==> src/rtl/edge_event_encoder_pkg.sv <==
// rtl/edge_event_encoder_pkg.sv - shared state encoding and tdata field layout
//
// Purpose: FSM state encoding and tdata field offsets for edge_event_encoder.
// Ports:   none (package)
package edge_event_encoder_pkg;

  typedef enum logic {
    IDLE  = 1'b0,
    DRAIN = 1'b1
  } state_t;

  // tdata layout, MSB to LSB: {lost, 1'b0, channel, timestamp}
  localparam int TS_LSB = 0;

  function automatic int ch_lsb(input int ts_w);
    return TS_LSB + ts_w;
  endfunction

  function automatic int lost_bit(input int ch_w, input int ts_w);
    return ts_w + ch_w + 1;
  endfunction

endpackage

==> src/rtl/edge_priority_encoder.sv <==
// rtl/edge_priority_encoder.sv - lowest-set-bit index encoder
//
// Purpose: combinational encoder; returns the index of the lowest set bit.
// Ports:
//   vec    in   2**CH_WIDTH   request vector
//   idx    out  CH_WIDTH      index of lowest set bit (0 when vec is zero)
//   valid  out  1             vec is non-zero
module edge_priority_encoder #(
  parameter int CH_WIDTH = 6
) (
  input  logic [(2**CH_WIDTH)-1:0] vec,
  output logic [CH_WIDTH-1:0]      idx,
  output logic                     valid
);

  localparam int CHANNELS = 2 ** CH_WIDTH;

  // Scan high to low so the last (lowest) hit wins.
  always_comb begin
    idx = '0;
    for (int i = CHANNELS - 1; i >= 0; i--) begin
      if (vec[i]) idx = CH_WIDTH'(i);
    end
  end

  assign valid = |vec;

endmodule

==> src/rtl/edge_event_encoder.sv <==
// rtl/edge_event_encoder.sv - time-stamps edge-pulse batches and serialises them to a stream
//
// Purpose: captures non-zero pulse vectors with a free-running timestamp and
//          emits one stream word per set channel, lowest channel first.
// Ports:
//   aclk           in   1                  clock
//   areset         in   1                  async reset, active-high
//   cfg_enable     in   1                  capture enable (drain continues when low)
//   din            in   2**CH_WIDTH        one-cycle event pulses
//   sts_busy       out  1                  batch pending
//   sts_lost       out  32                 saturating count of cycles with dropped events
//   m_axis_tdata   out  AXIS_TDATA_WIDTH   {lost, 1'b0, channel, timestamp}
//   m_axis_tvalid  out  1                  word valid
//   m_axis_tready  in   1                  downstream ready
module edge_event_encoder
  import edge_event_encoder_pkg::*;
#(
  parameter int CH_WIDTH         = 6,
  parameter int TS_WIDTH         = 56,
  parameter int AXIS_TDATA_WIDTH = 64
) (
  input  logic                        aclk,
  input  logic                        areset,
  input  logic                        cfg_enable,
  input  logic [(2**CH_WIDTH)-1:0]    din,
  output logic                        sts_busy,
  output logic [31:0]                 sts_lost,
  output logic [AXIS_TDATA_WIDTH-1:0] m_axis_tdata,
  output logic                        m_axis_tvalid,
  input  logic                        m_axis_tready
);

  localparam int CHANNELS = 2 ** CH_WIDTH;
  localparam int CH_LSB   = ch_lsb(TS_WIDTH);
  localparam int LOST_BIT = lost_bit(CH_WIDTH, TS_WIDTH);

  generate
    if (AXIS_TDATA_WIDTH != 2 + CH_WIDTH + TS_WIDTH) begin : g_width_check
      $error("edge_event_encoder: AXIS_TDATA_WIDTH must equal 2+CH_WIDTH+TS_WIDTH");
    end
  endgenerate

  state_t                state;
  logic [TS_WIDTH-1:0]   ts;
  logic [CHANNELS-1:0]   pend;
  logic [TS_WIDTH-1:0]   bts;
  logic                  blost;
  logic                  lost_sticky;

  logic [CHANNELS-1:0]   ev;
  logic [CH_WIDTH-1:0]   ch;
  logic                  pend_valid;
  logic [CHANNELS-1:0]   pend_after;
  logic                  hs;
  logic                  final_hs;

  edge_priority_encoder #(.CH_WIDTH(CH_WIDTH)) u_prio (
    .vec   (pend),
    .idx   (ch),
    .valid (pend_valid)
  );

  assign ev         = din & {CHANNELS{cfg_enable}};
  assign hs         = (state == DRAIN) && pend_valid && m_axis_tready;
  assign pend_after = pend & ~(CHANNELS'(1) << ch);
  assign final_hs   = hs && (pend_after == '0);

  always_ff @(posedge aclk or posedge areset) begin
    if (areset) begin
      ts          <= '0;
      state       <= IDLE;
      pend        <= '0;
      bts         <= '0;
      blost       <= 1'b0;
      lost_sticky <= 1'b0;
      sts_lost    <= '0;
    end else begin
      ts <= ts + TS_WIDTH'(1);
      case (state)
        IDLE: begin
          if (ev != '0) begin
            pend        <= ev;
            bts         <= ts;
            blost       <= lost_sticky;
            lost_sticky <= 1'b0;
            state       <= DRAIN;
          end
        end
        DRAIN: begin
          if (hs) begin
            pend  <= pend_after;
            blost <= 1'b0;
            if (final_hs) begin
              // A batch arriving on the final handshake is taken without a gap.
              if (ev != '0) begin
                pend        <= ev;
                bts         <= ts;
                blost       <= lost_sticky;
                lost_sticky <= 1'b0;
              end else begin
                state <= IDLE;
              end
            end
          end
          if ((ev != '0) && !final_hs) begin
            lost_sticky <= 1'b1;
            if (sts_lost != 32'hFFFF_FFFF) sts_lost <= sts_lost + 32'd1;
          end
        end
        default: state <= IDLE;
      endcase
    end
  end

  always_comb begin
    m_axis_tdata                      = '0;
    m_axis_tdata[LOST_BIT]            = blost;
    m_axis_tdata[CH_LSB +: CH_WIDTH]  = ch;
    m_axis_tdata[TS_LSB +: TS_WIDTH]  = bts;
  end

  assign m_axis_tvalid = (state == DRAIN);
  assign sts_busy      = (state == DRAIN);

endmodule
==> config.mk <==
export PLATFORM = asap7
export DESIGN_NAME = edge_event_encoder
export DESIGN_NICKNAME = d
export VERILOG_FILES = /design/src/rtl/edge_event_encoder_pkg.sv /design/src/rtl/edge_priority_encoder.sv /design/src/rtl/edge_event_encoder.sv
export SDC_FILE = /design/constraint.sdc
export NUM_CORES = 1
export LEC_CHECK = 0
export ABC_AREA = 1
export BUFFER_PORTS_ARGS = -buffer_cell BUFx2_ASAP7_75t_R
export CAP_MARGIN = 20
export CORE_ASPECT_RATIO = 1.4
export CORE_UTILIZATION = 50
export CORNER = TC
export DETAILED_ROUTE_END_ITERATION = 7
export HOLD_SLACK_MARGIN = 6.0
export PLACE_DENSITY = 0.81
export SLEW_MARGIN = 5
export SYNTH_ARGS = -nofsm -noshare
export SYNTH_HDL_FRONTEND = slang
export SYNTH_SLANG_ARGS = --single-unit
==> constraint.sdc <==
# times in ps, capacitances in fF
create_clock -name aclk -period 1315 [get_ports aclk]
set_clock_uncertainty 15 [all_clocks]
set_input_delay 65.75 -clock aclk [delete_from_list [all_inputs] [get_ports aclk]]
set_output_delay 65.75 -clock aclk [all_outputs]
set_load 1 [all_outputs]
After elaboration in Yosys (flattened, before gate mapping)

Cells that the tools add are included.

Word-level logic and storage cells: 119
Flip-flop bits (word level): 211
Output and inout bits: 98

Eq/ne operators: 6
Reduce and logical (&&, ||, !) cells: 12
Muxes and demuxes: 87
$add $sub $neg: 2
Shift-type cells: 1
Bitwise gates (word level): 4

Operators with widths:

| kind                  | number |
|---|---|
| $mux 6                | 64 |
| $mux 64               | 4 |
| $mux 56               | 3 |
| $and 64x64->64        | 2 |
| $pmux 64 s2           | 1 |
| $pmux 56 s2           | 1 |
| $logic_not 64->1      | 1 |
| $not 64->64           | 1 |
| $reduce_bool 64->1    | 1 |
| $reduce_or 64->1      | 1 |
| $shl 1x6->64 const A  | 1 |
| $add 56x1->56 const B | 1 |
| $add 32x1->32 const B | 1 |
| $ne 32x32->1 const B  | 1 |
| $mux 1                | 11 |
| $ne 3x1->1 const B    | 2 |
| $pmux 1 s2            | 3 |
| $reduce_and 2->1      | 3 |
| $logic_and 1x1->1     | 4 |
| $ne 2x1->1 const B    | 2 |
| $reduce_and 3->1      | 1 |
| $ne 2x2->1 const B    | 1 |
| $logic_not 1->1       | 1 |
| $not 1->1             | 1 |

Logic depth before layout (Yosys ltp)

Gate-level depths: netlist of run 1.

Word-level depth: 73
Mapped depth: 49

Hierarchy

Synthesis of run 1 repeated with hierarchy kept, for this count alone.

Cell total of the unflattened synthesis: 1777
Area, all modules: 231.807 µm²

Modules (own cells, without submodules):

| module                | area an instance (µm²) | times used | seq. area each (µm²) | cells each |
|---|---|---|---|---|
| edge_event_encoder    | 217.577                | 1          | 79.986               | 1614 |
| edge_priority_encoder | 14.230                 | 1          | 0.000                | 163 |

Worst setup path after synthesis of run 1

OpenSTA, ideal clock, no wires.

Kind: register to register
Start: register ts[0]
End: register ts[55]
Data required time: 1271.4 ps
Slack: 370.2 ps
Arrival: 901.2 ps
Stages on the path, launching flop included: 46
Library setup time: 28.6 ps
Cells stage by stage: DFFASRHQNx1 -> NOR2x2 -> AND2x4 -> NAND2x2 -> NOR2x2 -> NAND2x2 -> NOR2x2 -> NAND2x2 -> NOR2x2 -> NAND2x2 -> NOR2x2 -> NAND2x2 -> NOR2x2 -> NAND2x2 -> NOR2x2 -> NAND2x2 -> NOR2x2 -> NAND2x2 -> [... 10 more ...] -> NOR2x2 -> AND3x4 -> AND3x4 -> NAND2x2 -> NOR2x2 -> AND2x4 -> AND3x4 -> NAND2x2 -> NOR2x2 -> AND3x2 -> AND3x4 -> AND3x2 -> AND3x4 -> NAND2x2 -> NOR2x2 -> NAND2x2 -> NOR2x2 -> XNOR2x1

Cells in the longest elaborated chain, start to end: 1

Ends and longest elaborated chain:

| element                | line                     | RTL |
|---|---|---|
| start, declared        | edge_event_encoder.sv:44 | `logic [TS_WIDTH-1:0] ts;` |
| start signal, assigned | edge_event_encoder.sv:78 | `ts <= ts + TS_WIDTH'(1);` |
| $add 56x1->56          | edge_event_encoder.sv:78 |  |

Every way passes these cells.
A chain may end at the register's enable or synchronous reset.

Worst setup path after layout of run 1

Start: register pend[63]
End: register bts[21]

Cells in the longest elaborated chain, start to end: 71
Elaborated cells on any way between the ends: 75
Those cells by class: eq/ne (2); shift (1); mux (64); bitwise (2); reduce/logical (6)

Ends and longest elaborated chain:

| element                        | line                        | RTL |
|---|---|---|
| start, declared                | edge_event_encoder.sv:45    | `logic [CHANNELS-1:0] pend;` |
| start signal, assigned         | edge_event_encoder.sv:82    | `pend <= ev;` |
| start signal, assigned         | edge_event_encoder.sv:91    | `pend <= pend_after;` |
| start signal, assigned         | edge_event_encoder.sv:96    | `pend <= ev;` |
| $mux 6 (64 in a row)           | edge_priority_encoder.sv:22 | `if (vec[i]) idx = CH_WIDTH'(i);` |
| $shl 1x6->64                   | edge_event_encoder.sv:65    | `assign pend_after = pend & ~(CHANNELS'(1) << ch);` |
| $not 64->64                    | edge_event_encoder.sv:65    |  |
| $and 64x64->64                 | edge_event_encoder.sv:65    |  |
| $logic_not 64->1               | edge_event_encoder.sv:66    | `assign final_hs = hs && (pend_after == '0);` |
| $logic_and 1x1->1              | edge_event_encoder.sv:66    |  |
| $ne 2x1->1 (no line)           | -                           |  |
| $reduce_and 2->1 (no line) (*) | -                           |  |
| end signal, assigned           | edge_event_encoder.sv:83    | `bts <= ts;` |
| end signal, assigned           | edge_event_encoder.sv:97    | `bts <= ts;` |
| end, declared                  | edge_event_encoder.sv:46    | `logic [TS_WIDTH-1:0] bts;` |

Every way passes the cells marked *; elsewhere a longest branch is shown, timed or not.

==> results of run 1 <==
[critical path, delay by kind of cell, from the launching register on]
kind,cells,cell delay [ps]
compound gates,18,506
buf+inv,5,156
flops,1,75
simple gates,10,293
[state kept, by name (all words and copies together), names as in the netlist]
name / count
lost_sticky: 1
m_axis_tvalid: 1
bts: 56
sts_lost: 32
blost: 1
ts: 56
pend: 64
[cells by family (layout without fill, tap and decap cells)]
family	count (synthesis)	in the layout
flip-flops	211	211
buffers and inverters	333	467
other	2	212
AND/OR/NAND/NOR	667	667
AO/OA/AOI/OAI	366	366
XOR/XNOR	83	83
[synthesized netlist by cell type (2+ instances only)]
| master | instances | area (µm²) |
|---|---|---|
| AND2x2 | 150 | 13.1 |
| AND2x4 | 3 | 0.437 |
| AND3x1 | 11 | 0.962 |
| AND3x2 | 4 | 0.408 |
| AND3x4 | 6 | 1.22 |
| AND4x1 | 8 | 0.816 |
| AND5x1 | 6 | 0.700 |
| AO21x1 | 14 | 1.22 |
| AOI211x1 | 6 | 1.05 |
| AOI21x1 | 80 | 9.33 |
| BUFx2 | 71 | 5.18 |
| BUFx3 | 13 | 1.14 |
| BUFx6f | 2 | 0.292 |
| DFFASRHQNx1 | 211 | 80.0 |
| INVx1 | 243 | 10.6 |
| NAND2x1 | 255 | 22.3 |
| NAND2x2 | 15 | 2.19 |
| NAND3x1 | 54 | 8.66 |
| NOR2x1 | 94 | 8.22 |
| NOR2x2 | 16 | 2.33 |
| NOR3x1 | 13 | 2.08 |
| OA211x2 | 11 | 1.28 |
| OAI21x1 | 252 | 29.4 |
| OAI22x1 | 2 | 0.292 |
| OR2x2 | 5 | 0.437 |
| OR3x1 | 10 | 0.875 |
| OR4x1 | 16 | 1.63 |
| XOR2x2 | 81 | 13.0 |
[power breakdown]
group          switching (mW)  internal, mW  total (mW)
Clock                  0.0722        0.0744       0.147
Sequential             0.0650         0.226       0.291
Combinational           0.692         0.382        1.07
[layer usage]
metal,routed length (µm),GRT usage
M4,534,0.0305
M7,0,0
M3,2590,0.241
M6,0,0
M5,212,0.0337
M2,1590,0.235
[timing repair]
item                      4_1_cts  5_1_grt
hold buffers                   17        5
hold endpoints to repair       61        5
setup buffers                   0        0
[worst min-delay path by stage]
stage                      endpoint  slack (ps)
2_1_floorplan   bts[11]$_DFFE_PP0P_          40
5_1_grt        pend[42]$_DFFE_PP0P_           7
3_5_place_dp     bts[2]$_DFFE_PP0P_          42
4_1_cts        pend[63]$_DFFE_PP0P_           6
3_3_place_gp    bts[31]$_DFFE_PP0P_          41
6_report        pend[3]$_DFFE_PP0P_           9
[metrics by stage]
| step | setup WS [ps] | area (µm²) |
|---|---|---|
| final | 168 | 250 |
| after global routing | 140 | 250 |
| after CTS | 269 | 248 |
| after detailed placement | 271 | 241 |
| after global placement | 281 | 241 |
| after floorplan | 370 | 229 |
[cell type report]
class,instances,area [µm²]
Tie cell,212,9.27
Inverter,245,10.8
Multi-Input combinational cell,1116,123
Clock buffer,16,4.43
Fill cell,2126,184
Timing Repair Buffer,199,16.0
Tap cell,182,5.31
Clock inverter,7,1.12
Sequential cell,211,80.0
==> key figures, run 1 <==
Run status
  – Outcome: finished clean

Clock tree
  – CTS tree: done
  – Skew-Pair Late Insertion Delay: 87 ps
  – Post-CTS sizing: 0
  – TritonCTS Buffers: 14
  – CTS Root Cell: BUFx8
  – Htree depth: 1
  – Clock sink total: 211
  – Max Root-Sink Buffers: 3
  – Worst-path clk slew: 16 ps

Routing
  – Routed wire length per instance: 2.25 µm
  – Drt via density: 6.92
  – DR DRC count: 0
  – Final WL: 4930 µm
  – Drt initial violations: 331
  – Routed vias: 15138
  – Drt pass-1 iters: 4
  – Antenna Violating Nets Remaining: 0

Run
  – Max_cap viols: 0

Worst setup path
  – Worst path max stage delay: 75 ps
  – Reg2reg end: bts[21]$_DFFE_PP0P_
  – Top cell by count, worst path: OA211x2
  – Reg2reg path depth: 33
  – Critical Setup Path Class: reg2reg
  – Crit path DAT: 1206 ps
  – CP Launch Point: pend[63]$_DFFE_PP0P_
  – Required time worst endpoint: 1374 ps
  – Setup crit end kind: flop
  – RR Startpoint: pend[63]$_DFFE_PP0P_
  – Slowest stage cell, crit path: DFFASRHQNx1
  – Setup crit start kind: flop
  – Reg2reg setup slack: 168 ps
  – CP Capture Point: bts[21]$_DFFE_PP0P_
  – CP Max Fanout: 61

Logic synthesis
  – Compound-Gate Fraction of Synth Area: 0.194
  – Largest family of logic cells by synthesized area: simple AND/OR/NAND/NOR gates
  – Yosys warning count: 1
  – Synthesized cell area: 220 µm²
  – Mean area per synthesized cell: 0.132 µm²
  – Asr flop ratio synth: 1.00
  – Cell variety after synth: 38
  – Adder-Cell Fraction of Synth Area: 0
  – Flop and latch count out of synthesis: 211
  – Syn Inst Count: 1662
  – Seq/Total Area, Yosys: 0.363
  – Synth Flop Type: DFFASRHQNx1
  – Simple-Gate Fraction of Synth Area: 0.302
  – Area share of xor/xnor cells in the synthesized design: 0.0606

Cells and area
  – Most common cell after layout, fill and taps aside: NAND2x1
  – Fin nets: 2067
  – Area grow syn2layout: 13.3%
  – Fin util: 0.575
  – Antenna diodes: 0
  – Fin cells: 2188
  – Share of layout cells above drive strength 1: 0.260
  – Highest-count cells in the layout ignoring fill and taps: NAND2x1, OAI21x1, INVx1

Place
  – Final Wtd Congestion: 0.647
  – Placed insts: 2140
  – Post-DP HPWL: 3800 µm
  – Number of port buffers: 164

Die
  – Die width: 19.7 µm
  – Die height: 26.8 µm
  – FP Rows: 91
  – Core Footprint: 434 µm²
  – Number of primary I/O pins: 166
  – Starting density of the core: 0.508
  – Die ar.: 530 µm²

Timing
  – Setup TNS Final: 0 ps
  – Final Hold Violating Endpoints: 0
  – Minimum clock period: 1147 ps
  – Max Clock Freq: 872 MHz
  – Max Slew Vio Count: 0
  – Slew Limit Headroom: 0.217
  – Unrepaired setup endpoints after global routing: false
  – Period Utilization, post-route: 0.873
  – Final setup viols: 0
  – Actual slew at the worst max-slew pin: 250 ps
  – Hold Worst Slack: 9.12 ps

Power and ir drop
  – Power, Total: 1.51 mW
  – Leakage power: 187 nW
  – PwrDens: 6060 nW/µm²
  – Worst vdd ir: 4380 µV

GRT
  – Largest net degree at the start of global routing: 165
  – Vias in the first global route: 14169
  – GRT Total Usage: 0.111
  – Grt ovf: 0
  – First-pass GRT wire length: 7550 µm

Hold path
  – Hold depth: 4
  – Class of the worst hold path: in2reg
  – HP Start: din[3]
(Power assumes the default switching activity.)
==> inputs of run 2 (changes only) <==
CORE_UTILIZATION = 23   (was 50)
PLACE_DENSITY = 0.51   (was 0.81)
SKIP_LAST_GASP = 1   (was default)
clock period = 980 ps   (was 1315 ps; I/O delays follow)
==> run 2 against run 1 <==
Net effect: hold slack improved by 1.3 ps; setup slack got worse by 170 ps; non-clock buffer count is 235 higher; the run now ends with setup timing unresolved; first-iteration DRC count decreased by 28%; largest cell class unchanged; critical path type unchanged.
==> key figures, run 2 (same netlist as run 1, synthesis figures left out) <==
Cells and area
  – Most common cell after layout, fill and taps aside: BUFx2
  – Fin nets: 2303 (+11%)
  – Fin util: 0.294 (-0.281)
  – Antenna diodes: 0 (unchanged)
  – Area grow syn2layout: 26.8%
  – FILL cells: 4506 (+110%)
  – Top Registers: pend x64, bts x56, ts x56
  – Biggest register: pend
  – Register area: 80.0 µm² (unchanged)
  – Share of layout cells above drive strength 1: 0.347 (+0.0874)
  – Max FFs per register: 64 (unchanged)
  – Area of the multi-input gates: 124 µm² (+1.2%)
  – Highest-count cells in the layout ignoring fill and taps: BUFx2, OAI21x1, NAND2x1

Die
  – Core Footprint: 951 µm² (+120%)
  – Die height: 38.6 µm (+44%)
  – Die width: 28.2 µm (+43%)
  – Number of primary I/O pins: 166 (unchanged)
  – FP Rows: 135 (+48%)
  – Starting density of the core: 0.232 (-0.276)
  – Die ar.: 1090 µm² (+110%)

Clock tree
  – TritonCTS Buffers: 15 (+1)
  – CTS Root Cell: BUFx8
  – Htree depth: 1 (unchanged)
  – CTS tree: done
  – Max Root-Sink Buffers: 3 (unchanged)
  – Worst-path clk slew: 22 ps (+7 ps)
  – Clock sink total: 211 (unchanged)
  – Skew-Pair Late Insertion Delay: 89 ps (+2 ps)

Timing
  – Final setup viols: 35 (+35)
  – Unrepaired setup endpoints after global routing: true
  – Hold Worst Slack: 10.4 ps (+1.29 ps)
  – Period Utilization, post-route: 1.01 (+0.134)
  – Max Clock Freq: 1010 MHz (+16%)
  – Max Slew Vio Count: 0 (unchanged)
  – Actual slew at the worst max-slew pin: 256 ps (+5.72 ps)
  – Final WS setup: -5.95 ps (-174 ps)
  – Minimum clock period: 986 ps (-161 ps)
  – Final Hold Violating Endpoints: 0 (unchanged)
  – Slew Limit Headroom: 0.200 (-0.0179)

Power and ir drop
  – PwrDens: 7980 nW/µm² (+32%)
  – Leakage power: 235 nW (+26%)
  – Worst vdd ir: 2990 µV (-32%)

Worst setup path
  – Worst path max stage delay: 62 ps (-13 ps)
  – Setup crit start kind: flop
  – Critical Setup Path Class: reg2reg
  – Required time worst endpoint: 1033 ps (-342 ps)
  – Crit path DAT: 1039 ps (-168 ps)
  – CP Max Fanout: 18 (-70%)
  – Top cell by count, worst path: OA211x2
  – Setup crit end kind: flop
  – Slowest stage cell, crit path: DFFASRHQNx1

Routing
  – Routed wire length per instance: 2.35 µm (+4.5%)
  – Routed vias: 15927 (+5.2%)
  – Drt pass-1 iters: 4 (unchanged)
  – Final WL: 6070 µm (+23%)
  – Antenna Violating Nets Remaining: 0 (unchanged)
  – Drt via density: 6.17 (-11%)
  – DR DRC count: 0 (unchanged)
  – Drt initial violations: 237 (-28%)

Run
  – Max_cap viols: 0 (unchanged)

GRT
  – Largest net degree at the start of global routing: 100 (-39%)
  – First-pass GRT wire length: 8870 µm (+18%)
  – GRT Total Usage: 0.0655 (-0.0456)
  – Grt ovf: 0 (unchanged)
  – Vias in the first global route: 14889 (+5.1%)

Hold path
  – Class of the worst hold path: in2reg

Place
  – Final Wtd Congestion: 0.610 (-5.7%)
  – Post-DP HPWL: 4730 µm (+25%)
  – Number of port buffers: 164 (unchanged)

Run status
  – Failing checks: setup timing
  – Outcome: finished with violations
-- run 2: cell types whose count changed in the layout (fill, tap and decap cells not counted), sizes merged --
cell  change
BUF     +234
INV       +4
-- run 2: cell type report --
class / instances / area share
clock buffer: 15 / 0.0157
clock inverter: 11 / 0.00564
inverter: 245 / 0.0389
multi-input combinational: 1116 / 0.444
sequential: 211 / 0.287
tap: 338 / 0.0353
tie: 212 / 0.0332
timing repair buffer: 434 / 0.140
-- run 2: critical path: cells and delay by family (launching register included) --
kind                   cells  cell delay [ps]
flip-flops                 1               62
buffers and inverters      4              123
AND/OR/NAND/NOR           12              230
AO/OA/AOI/OAI             18              520
-- run 2: what timing repair did --
item,CTS,global route
endpoints found under the setup margin,125,154
setup buffers,8,52
hold endpoints to repair,107,1
cloned,1,8
hold buffers,112,1
resized for setup,6,62
pin swaps,6,32
-- run 2: power breakdown --
group	leakage [nW]	internal, mW	switching [mW]
combinational	193	0.630	1.00
sequential	33.3	0.304	0.0824
clock	8.30	0.102	0.107
total	235	1.04	1.19
-- run 2: routing by layer --
| metal | wire [µm] | share of wire | GRT usage | vias to the layer above |
|---|---|---|---|---|
| M7 | 0 | 0 | 0 | - |
| M6 | 0 | 0 | 0 | 0 |
| M5 | 178 | 0.029 | 0.0144 | 0 |
| M4 | 383 | 0.063 | 0.0161 | 118 |
| M3 | 3320 | 0.55 | 0.150 | 643 |
| M2 | 2200 | 0.36 | 0.135 | 9026 |
| M1 | - | - | - | 6140 |
-- run 2: final timing paths --
| check | to | start | slack, ps | depth (start not counted) |
|---|---|---|---|---|
| worst max register to register | sts_lost[15]$_DFFE_PP0P_ | pend[63]$_DFFE_PP0P_ | -6 | 34 |
| worst min register to register | bts[37]$_DFFE_PP0P_ | bts[37]$_DFFE_PP0P_ | 41 | 1 |
| worst max-delay path | sts_lost[15]$_DFFE_PP0P_ | pend[63]$_DFFE_PP0P_ | -6 | 34 |
| worst min-delay path | pend[16]$_DFFE_PP0P_ | din[16] | 10 | 5 |
| max in group asynchronous | pend[43]$_DFFE_PP0P_ | areset | 797 | 7 |
| min in group asynchronous | sts_lost[27]$_DFFE_PP0P_ | areset | 21 | 6 |
-- run 2: stage by stage --
step	TNS [ps]	instance area, µm²	worst slack, ps	total power [mW]	instances
after global placement	-1149	254	-18.0	1.95	2372
after CTS	0	269	0.833	2.19	2519
after floorplan	0	229	35.2	1.63	1872
after global routing	-5155	279	-42.5	2.30	2582
after detailed placement	-1417	254	-20.5	1.94	2372
final	-102	279	-5.95	2.23	2582
==> inputs of run 3 (changes only) <==
--- a/config.mk
+++ b/config.mk
@@ -11,3 +11,4 @@
 export CORE_ASPECT_RATIO = 1.4
-export CORE_UTILIZATION = 23
+export CORE_MARGIN = 1.2
+export CORE_UTILIZATION = 45
 export CORNER = TC
@@ -15,3 +16,3 @@
 export HOLD_SLACK_MARGIN = 6.0
-export PLACE_DENSITY = 0.51
+export PLACE_DENSITY = 0.78
 export SKIP_LAST_GASP = 1
==> constraint.sdc (replaced) <==
# times in ps, capacitances in fF
create_clock -name aclk -period 980 [get_ports aclk]
set_clock_uncertainty 15 [all_clocks]
set_input_delay 196 -clock aclk [delete_from_list [all_inputs] [get_ports aclk]]
set_output_delay 196 -clock aclk [all_outputs]
set_load 1 [all_outputs]
==> run 3 against run 2 <==
Net effect: the run still ends with setup timing unresolved; combinational power shrank 4%; final cell count shrank 12%; largest power group unchanged; critical endpoint is now pend[23]$_DFFE_PP0P_; global-route usage grew 3.3 points; hold slack gained 30 ps.
==> key figures, run 3 (same netlist as run 1, synthesis figures left out) <==
Timing
  – Max Clock Freq: 1010 MHz (-0.74%)
  – Final WS setup: -13.3 ps (-7.38 ps)
  – Period Utilization, post-route: 1.01 (+0.00753)
  – Final Hold Violating Endpoints: 0 (unchanged)
  – Max Slew Vio Count: 0 (unchanged)
  – Minimum clock period: 993 ps (+7.38 ps)
  – Final setup viols: 61 (+74%)
  – Unrepaired setup endpoints after global routing: true
  – Actual slew at the worst max-slew pin: 253 ps (-3.22 ps)
  – Slew Limit Headroom: 0.210 (+0.0101)

Cells and area
  – Top Registers: pend x64, bts x56, ts x56
  – Post-route design area: 265 µm² (-4.9%)
  – Share of layout cells above drive strength 1: 0.298 (-0.0494)
  – Fin cells: 2281 (-12%)
  – Antenna diodes: 0 (unchanged)
  – Most common cell after layout, fill and taps aside: OAI21x1
  – Highest-count cells in the layout ignoring fill and taps: OAI21x1, NAND2x1, INVx1
  – FILL cells: 2303 (-49%)
  – Register area: 80.0 µm² (unchanged)
  – Biggest register: pend
  – Area grow syn2layout: 20.5%
  – Fin nets: 2151 (-6.6%)
  – Max FFs per register: 64 (unchanged)
  – Area of the multi-input gates: 124 µm² (+0.25%)

Worst setup path
  – Critical Setup Path Class: reg2reg
  – Setup crit end kind: flop
  – Worst path max stage delay: 70 ps (+8 ps)
  – Reg2reg end: pend[23]$_DFFE_PP0P_
  – Worst Path Buf+Inv: 3 (-1)
  – Reg2reg setup slack: -13 ps (-7 ps)
  – Reg2reg path depth: 46 (+35%)
  – CP delay by family, top: compound AO/OA/AOI/OAI gates
  – Crit path DAT: 1040 ps (+2 ps)
  – Setup crit start kind: flop
  – CP Max Fanout: 13 (-5)
  – Slowest stage cell, crit path: DFFASRHQNx1
  – RR Startpoint: pend[63]$_DFFE_PP0P_
  – Required time worst endpoint: 1027 ps (-6 ps)

GRT
  – GRT Total Usage: 0.0986 (+0.0331)
  – Largest net degree at the start of global routing: 212 (+110%)
  – Grt ovf: 0 (unchanged)
  – First-pass GRT wire length: 7700 µm (-13%)
  – Vias in the first global route: 14292 (-4.0%)

Die
  – Number of primary I/O pins: 166 (unchanged)
  – Die width: 21.1 µm (-25%)
  – Die height: 28.6 µm (-26%)
  – Starting density of the core: 0.456 (+0.224)
  – Core Footprint: 483 µm² (-49%)
  – Die ar.: 603 µm² (-45%)
  – FP Rows: 96 (-29%)

Routing
  – M2 WL: 1640 µm (-25%)
  – WL M3: 2950 µm (-11%)
  – Final WL: 5350 µm (-12%)
  – Routed vias: 15591 (-2.1%)
  – Drt via density: 6.84 (+11%)
  – DR DRC count: 0 (unchanged)
  – Antenna Violating Nets Remaining: 0 (unchanged)
  – DR WL M4: 520 µm (+36%)
  – Routed wire length per instance: 2.35 µm (-0.30%)
  – Drt initial violations: 195 (-18%)
  – Drt pass-1 iters: 4 (unchanged)

Place
  – Number of port buffers: 164 (unchanged)
  – Placed Area: 246 µm² (-3.2%)
  – Final Wtd Congestion: 0.612 (+0.29%)
  – Post-DP HPWL: 3950 µm (-16%)
  – Placed insts: 2180 (-8.1%)
  – Placement Setup Slack: 4.06 ps (+24.6 ps)

Clock tree
  – Clock sink total: 211 (unchanged)
  – Skew-Pair Late Insertion Delay: 86 ps (-3 ps)
  – Max Root-Sink Buffers: 3 (unchanged)
  – Worst-path clk slew: 17 ps (-5 ps)
  – CTS Root Cell: BUFx8
  – TritonCTS Buffers: 14 (-1)
  – Htree depth: 1 (unchanged)
  – CTS tree: done

Hold path
  – Class of the worst hold path: reg2reg
  – Hold depth: 1 (-4)
  – Hold worst-path end: bts[38]$_DFFE_PP0P_
  – HP Start: bts[38]$_DFFE_PP0P_

Power and ir drop
  – Worst vdd ir: 6140 µV (+110%)
  – PwrDens: 8050 nW/µm² (+0.94%)
  – Leakage power: 228 nW (-2.8%)

Run status
  – Failing checks: setup timing
  – Outcome: finished with violations

Run
  – Max_cap viols: 0 (unchanged)
[run 3: cell count changes in the layout (fill, tap and decap cells not counted), sizes merged]
| cell | before | now |
|---|---|---|
| INV | 254 | 248 |
| BUF | 449 | 300 |
[run 3: worst register-to-register path, delay by kind of cell (launching register included)]
kind	cells	stage delay (ps)
DFF	1	70
AOI/OAI and AO/OA	36	611
buffers and inverters	3	94
and+or+nand+nor	7	180
[run 3: per-stage QoR]
stage / setup TNS [ps] / power (mW) / hold slack, ps / util
2_1_floorplan: 0 / 1.63 / 39.9 / -
3_3_place_gp: 0 / 1.84 / 41.6 / 0.508
3_5_place_dp: 0 / 1.86 / 41.7 / 0.508
4_1_cts: 0 / 2.05 / 41.4 / 0.520
5_1_grt: -2918 / 2.20 / 42.2 / 0.550
6_report: -373 / 2.14 / 40.7 / 0.550
[run 3: worst max-delay path by stage]
stage / from / to / cells past startpoint
floorplan: ts[0]$_DFF_PP0_ / ts[55]$_DFF_PP0_ / 45
global placement: ts[0]$_DFF_PP0_ / ts[55]$_DFF_PP0_ / 45
detailed placement: ts[1]$_DFF_PP0_ / ts[55]$_DFF_PP0_ / 45
CTS: ts[1]$_DFF_PP0_ / ts[55]$_DFF_PP0_ / 45
global route: ts[1]$_DFF_PP0_ / ts[55]$_DFF_PP0_ / 45
finish: pend[63]$_DFFE_PP0P_ / pend[23]$_DFFE_PP0P_ / 46
[run 3: what timing repair did]
action	in CTS	in global routing
setup buffers	0	57
hold buffers	0	0
setup endpoints to repair	0	153
gates resized for setup	0	69
[run 3: metal layers]
layer  vias up  share of wire  global-route usage
M7           -              0                   0
M6           2              0                   0
M5           4          0.044              0.0297
M4         144          0.097              0.0218
M3         930           0.55               0.228
M2        8682           0.31               0.196
M1        5829              -                   -
[run 3: area by class of cell]
| class | instances | share of cell area |
|---|---|---|
| clock buffers | 17 | 0.0166 |
| clock inverters | 5 | 0.00385 |
| inverters | 245 | 0.0410 |
| multi-input cells | 1116 | 0.469 |
| flip-flops and latches | 211 | 0.301 |
| well taps | 192 | 0.0211 |
| tie cells | 212 | 0.0349 |
| repair buffers | 283 | 0.113 |
[run 3: report_power, final]
group / internal, mW / leakage, nW / switching [mW] / total (mW)
combinational: 0.589 / 187 / 0.967 / 1.56
sequential: 0.304 / 33.3 / 0.0825 / 0.386
clock: 0.0980 / 7.61 / 0.0972 / 0.195
